--- src/rtl/rr_arbiter8.sv ---
// rr_arbiter8: eight-way round-robin arbiter holding each grant until done, request drop or hold limit.
module rr_arbiter8 #(
    parameter int MAX_HOLD = 15,
    parameter int CNT_W    = 4
) (
    input  logic       clk,
    input  logic       rst_n,
    input  logic [7:0] req_i,
    input  logic       done_i,
    output logic [7:0] gnt_o,
    output logic [2:0] gnt_idx_o,
    output logic       gnt_valid_o,
    output logic       timeout_o
);
    typedef enum logic {IDLE, GRANT} state_t;
    localparam logic [CNT_W-1:0] LAST = CNT_W'(MAX_HOLD - 1);
    state_t           state_q;
    logic [7:0]       gnt_q;
    logic [2:0]       idx_q, ptr_q, off, win;
    logic [CNT_W-1:0] cnt_q, cnt_d;
    logic             timeout_q, to_fire, rel;
    // Scan downward so the requester closest to ptr is the last one written.
    always_comb begin
        off = 3'd0;
        for (int k = 7; k >= 0; k--)
            if (req_i[ptr_q + 3'(k)]) off = 3'(k);
        win     = ptr_q + off;
        to_fire = (MAX_HOLD != 0) && (cnt_q == LAST);
        rel     = done_i || !req_i[idx_q] || to_fire;
        cnt_d   = (cnt_q == '1) ? cnt_q : cnt_q + 1'b1;
    end
    always_ff @(posedge clk) begin
        if (!rst_n) begin
            state_q   <= IDLE;
            gnt_q     <= 8'h00;
            idx_q     <= 3'd0;
            ptr_q     <= 3'd0;
            cnt_q     <= '0;
            timeout_q <= 1'b0;
        end else begin
            timeout_q <= 1'b0;
            if (state_q == IDLE) begin
                if (|req_i) begin
                    state_q <= GRANT;
                    gnt_q   <= 8'h01 << win;
                    idx_q   <= win;
                    cnt_q   <= '0;
                end
            end else if (rel) begin
                state_q   <= IDLE;
                gnt_q     <= 8'h00;
                ptr_q     <= idx_q + 3'd1;
                timeout_q <= to_fire && !done_i && req_i[idx_q];
            end else begin
                cnt_q <= cnt_d;
            end
        end
    end
    assign gnt_o       = gnt_q;
    assign gnt_idx_o   = idx_q;
    assign gnt_valid_o = (state_q == GRANT);
    assign timeout_o   = timeout_q;
endmodule

--- config.mk ---
export PLATFORM = ihp-sg13g2
export DESIGN_NAME = rr_arbiter8
export DESIGN_NICKNAME = d
export VERILOG_FILES = /design/src/rtl/rr_arbiter8.sv
export SDC_FILE = /design/constraint.sdc
export NUM_CORES = 1
export LEC_CHECK = 0
export BUFFER_PORTS_ARGS = -buffer_cell sg13g2_buf_2
export CAP_MARGIN = 30
export CORE_MARGIN = 25
export CORE_UTILIZATION = 59
export CTS_CLUSTER_DIAMETER = 50
export DETAILED_ROUTE_END_ITERATION = 7
export GPL_TIMING_DRIVEN = 0
export HOLD_SLACK_MARGIN = 0.03
export PLACE_DENSITY = 0.81
export SETUP_SLACK_MARGIN = 0.2
export SYNTH_ARGS = -nofsm -noshare
export SYNTH_HDL_FRONTEND = slang
export SYNTH_SLANG_ARGS = --single-unit
--- constraint.sdc ---
create_clock -name clk -period 2.15 [get_ports clk]
set_input_delay 0 -clock clk [delete_from_list [all_inputs] [get_ports clk]]
set_output_delay 0 -clock clk [all_outputs]
set_load 0.01 [all_outputs]
==> run metrics <==
status complete, no violations; Worst Skew between 3 and 4 ps; GR Layer Usage Metal4 0.00449; sequential fraction of the synthesis area 0.309; Rel. slew slack 0.875; crit-path max FO 8; Seq. cell area 983 um2; Net count, final 277; part of the cycle the worst path needs 0.864; Via density around 6.3; core area around 0.0052 mm2; area leader, netlist dfrbpq_1; most frequent cells after synthesis 21 x nand2_1, 20 x dfrbpq_1, 17 x a21oi_1; Worst Tran Pin Value 314 ps; post-route ant nets 0; Overall Power about 1.1 mW; largest net degree at the start of global routing 9; Final Hold Fails 0; Root Buffer Master buf_4; LEAKAGE 107 nW; clk sink count 20; RSZ-0062 raised after global routing true; yosys warns 1; Die X roughly 120 um; number of diodes 0; total track usage 0.0548; Seq cells post-synth 20; Routed wire per std cell between 20 and 25 um; Initial Util 0.609; max-fanout violation count 0; H-tree depth 2; multi-input logic area around 0.002 mm2; FMAX between 500 and 600 MHz; ys flop type dfrbpq_1; setup TNS 0 ps; DR DRC count 0; top-count cell post-synth nand2_1; DIE AREA approximately 0.015 mm2; critical path capture point type flop; Mapped Avg Cell Area roughly 17 um2; power density cells around 280 mW/mm2; GRT overflow 0; via count of the first global-routing pass roughly 1,600; clk slew on worst S/H paths roughly 40 ps; Worst Setup Start Kind flop; Area Overhead vs Synth 23.6%; port buffer count 20; TritonCTS Buffers 5; minimum clock period between 1500 and 2000 ps; crit path DAT approximately 1900 ps; Yosys top cell area share 0.309; Pins Over Slew Limit 0; Setup-failing EPs final 0; Post-Synthesis Cells 192; Boundary Pins 24; number of well taps 0; fill count ~240; GP Congestion approximately 0.46; 1st-iter DRT viols around 120; share of cells above drive strength 1 0.212; detailed-route wire length about 6200 um; Metal3 usage 0.0790; Mapped Area between 0.003 and 0.004 mm2; CTS tree built; ranking of synthesized cells by area dfrbpq_1 31%, mux4_1 18%, a21oi_1 4.9%, nand2_1 4.8%, mux2_1 4.6%; CP Class reg2reg; num rows 19; DR pass1 iterations 4; Clock Path Buffers 2; gr busiest metal Metal2; r2r setup slk ~290 ps; Metal2 Use GR 0.144; Hold WC Path Type in2reg; DIE HEIGHT between 100 and 150 um; Via Count 1,656; DP Wirelength 4850 um; initial antenna violation count 0; clock latency on the worst-skew pair ~180 ps; Req. time, crit path 2210 ps; max-capacitance violation count 0; Max VDD drop 2010 uV; first-pass GRT wire length ~10000 um; hold depth 4; synth unique cells 29; FF-to-FF path depth 13
worst max-delay path, stage by stage (launching register included):
cell and delay (ps):
dfrbpq_2 190, buf_8 80, buf_16 70, buf_8 80
mux4_1 180, nand2b_2 130, nand2_1 60, a221oi_1 190
buf_1 120, nor4_2 40, a221oi_1 220, xor2_1 150
buf_2 120, a21oi_1 70
layout make-up:
| type | instances | share of cell area |
|---|---|---|
| plain buffers | 14 | 0.0644 |
| tie cells | 20 | 0.0370 |
| multi-input cells | 147 | 0.499 |
| clock buffers | 5 | 0.0185 |
| repair buffers | 48 | 0.116 |
| flip-flops and latches | 20 | 0.251 |
| inverters | 10 | 0.0148 |
power by group:
group          total [mW]  internal (mW)  switching (mW)
Clock               0.162         0.0853          0.0768
Combinational       0.397          0.205           0.193
Sequential          0.556          0.544          0.0123
Total                1.12          0.834           0.282
registers in the layout (all words and copies together) (netlist names):
register	flops
gnt_valid_o	1
ptr_q	3
cnt_q	4
timeout_o	1
gnt_o	8
gnt_idx_o	3
metal layers:
metal	wire length [um]	vias up
Metal5	0	-
Metal1	-	857
Metal4	327	0
Metal2	3460	739
Metal3	2430	60
metrics by stage:
step / area (um2) / cells / hold WS, ps / utilization / setup WS [ps]
finish: 3920 / 264 / 73.9 / 0.753 / 292
global placement: 3490 / 231 / 173 / 0.670 / 246
floorplan: 3310 / 211 / 86.5 / - / 459
global route: 3920 / 264 / 94.1 / 0.753 / 158
detailed placement: 3580 / 244 / 179 / 0.688 / -65.2
CTS: 3760 / 254 / 71.0 / 0.722 / 202
timing repair:
action                                 4_1_cts  5_1_grt
setup buffers                                4       10
hold buffers                                 1        0
resized for setup                           11       16
gates cloned                                 0        0
endpoints found under the hold margin        4        0
setup endpoints to repair                   10       11
pin swaps                                    3        9
final timing paths:
path,to,from
max,gnt_idx_o[2],ptr_q[1]
min,timeout_o,done_i
max reg2reg,gnt_idx_o[2],ptr_q[1]
min reg2reg,timeout_o,cnt_q[0]
cells by family after synthesis:
| kind of cell | Yosys count | share of synthesized area |
|---|---|---|
| buf+inv | 24 | 0.0916 |
| compound gates | 41 | 0.126 |
| mux | 23 | 0.226 |
| flops | 20 | 0.309 |
| simple gates | 75 | 0.208 |
| xor+xnor | 8 | 0.0366 |
| other cells | 1 | 0.00229 |
cell usage in the layout, fill, tap and decap left out, types with 4 or more instances in the layout:
cell | netlist | layout
buf_2 | 1 | 24
buf_1 | 4 | 22
nand2_1 | 21 | 21
tiehi | 1 | 20
dfrbpq_1 | 20 | 18
a21oi_1 | 17 | 16
mux4_1 | 15 | 15
o21ai_1 | 15 | 15
buf_4 | 4 | 12
nor2_1 | 12 | 11
nor4_1 | 13 | 9
inv_1 | 10 | 8
nand3_1 | 8 | 8
mux2_1 | 8 | 8
buf_8 | 4 | 7
nand2b_1 | 5 | 4
a22oi_1 | 4 | 4
xor2_1 | 4 | 4
and2_1 | 4 | 4
nor4_2 | 0 | 4
xnor2_1 | 4 | 4
(Power assumes the default switching activity.)
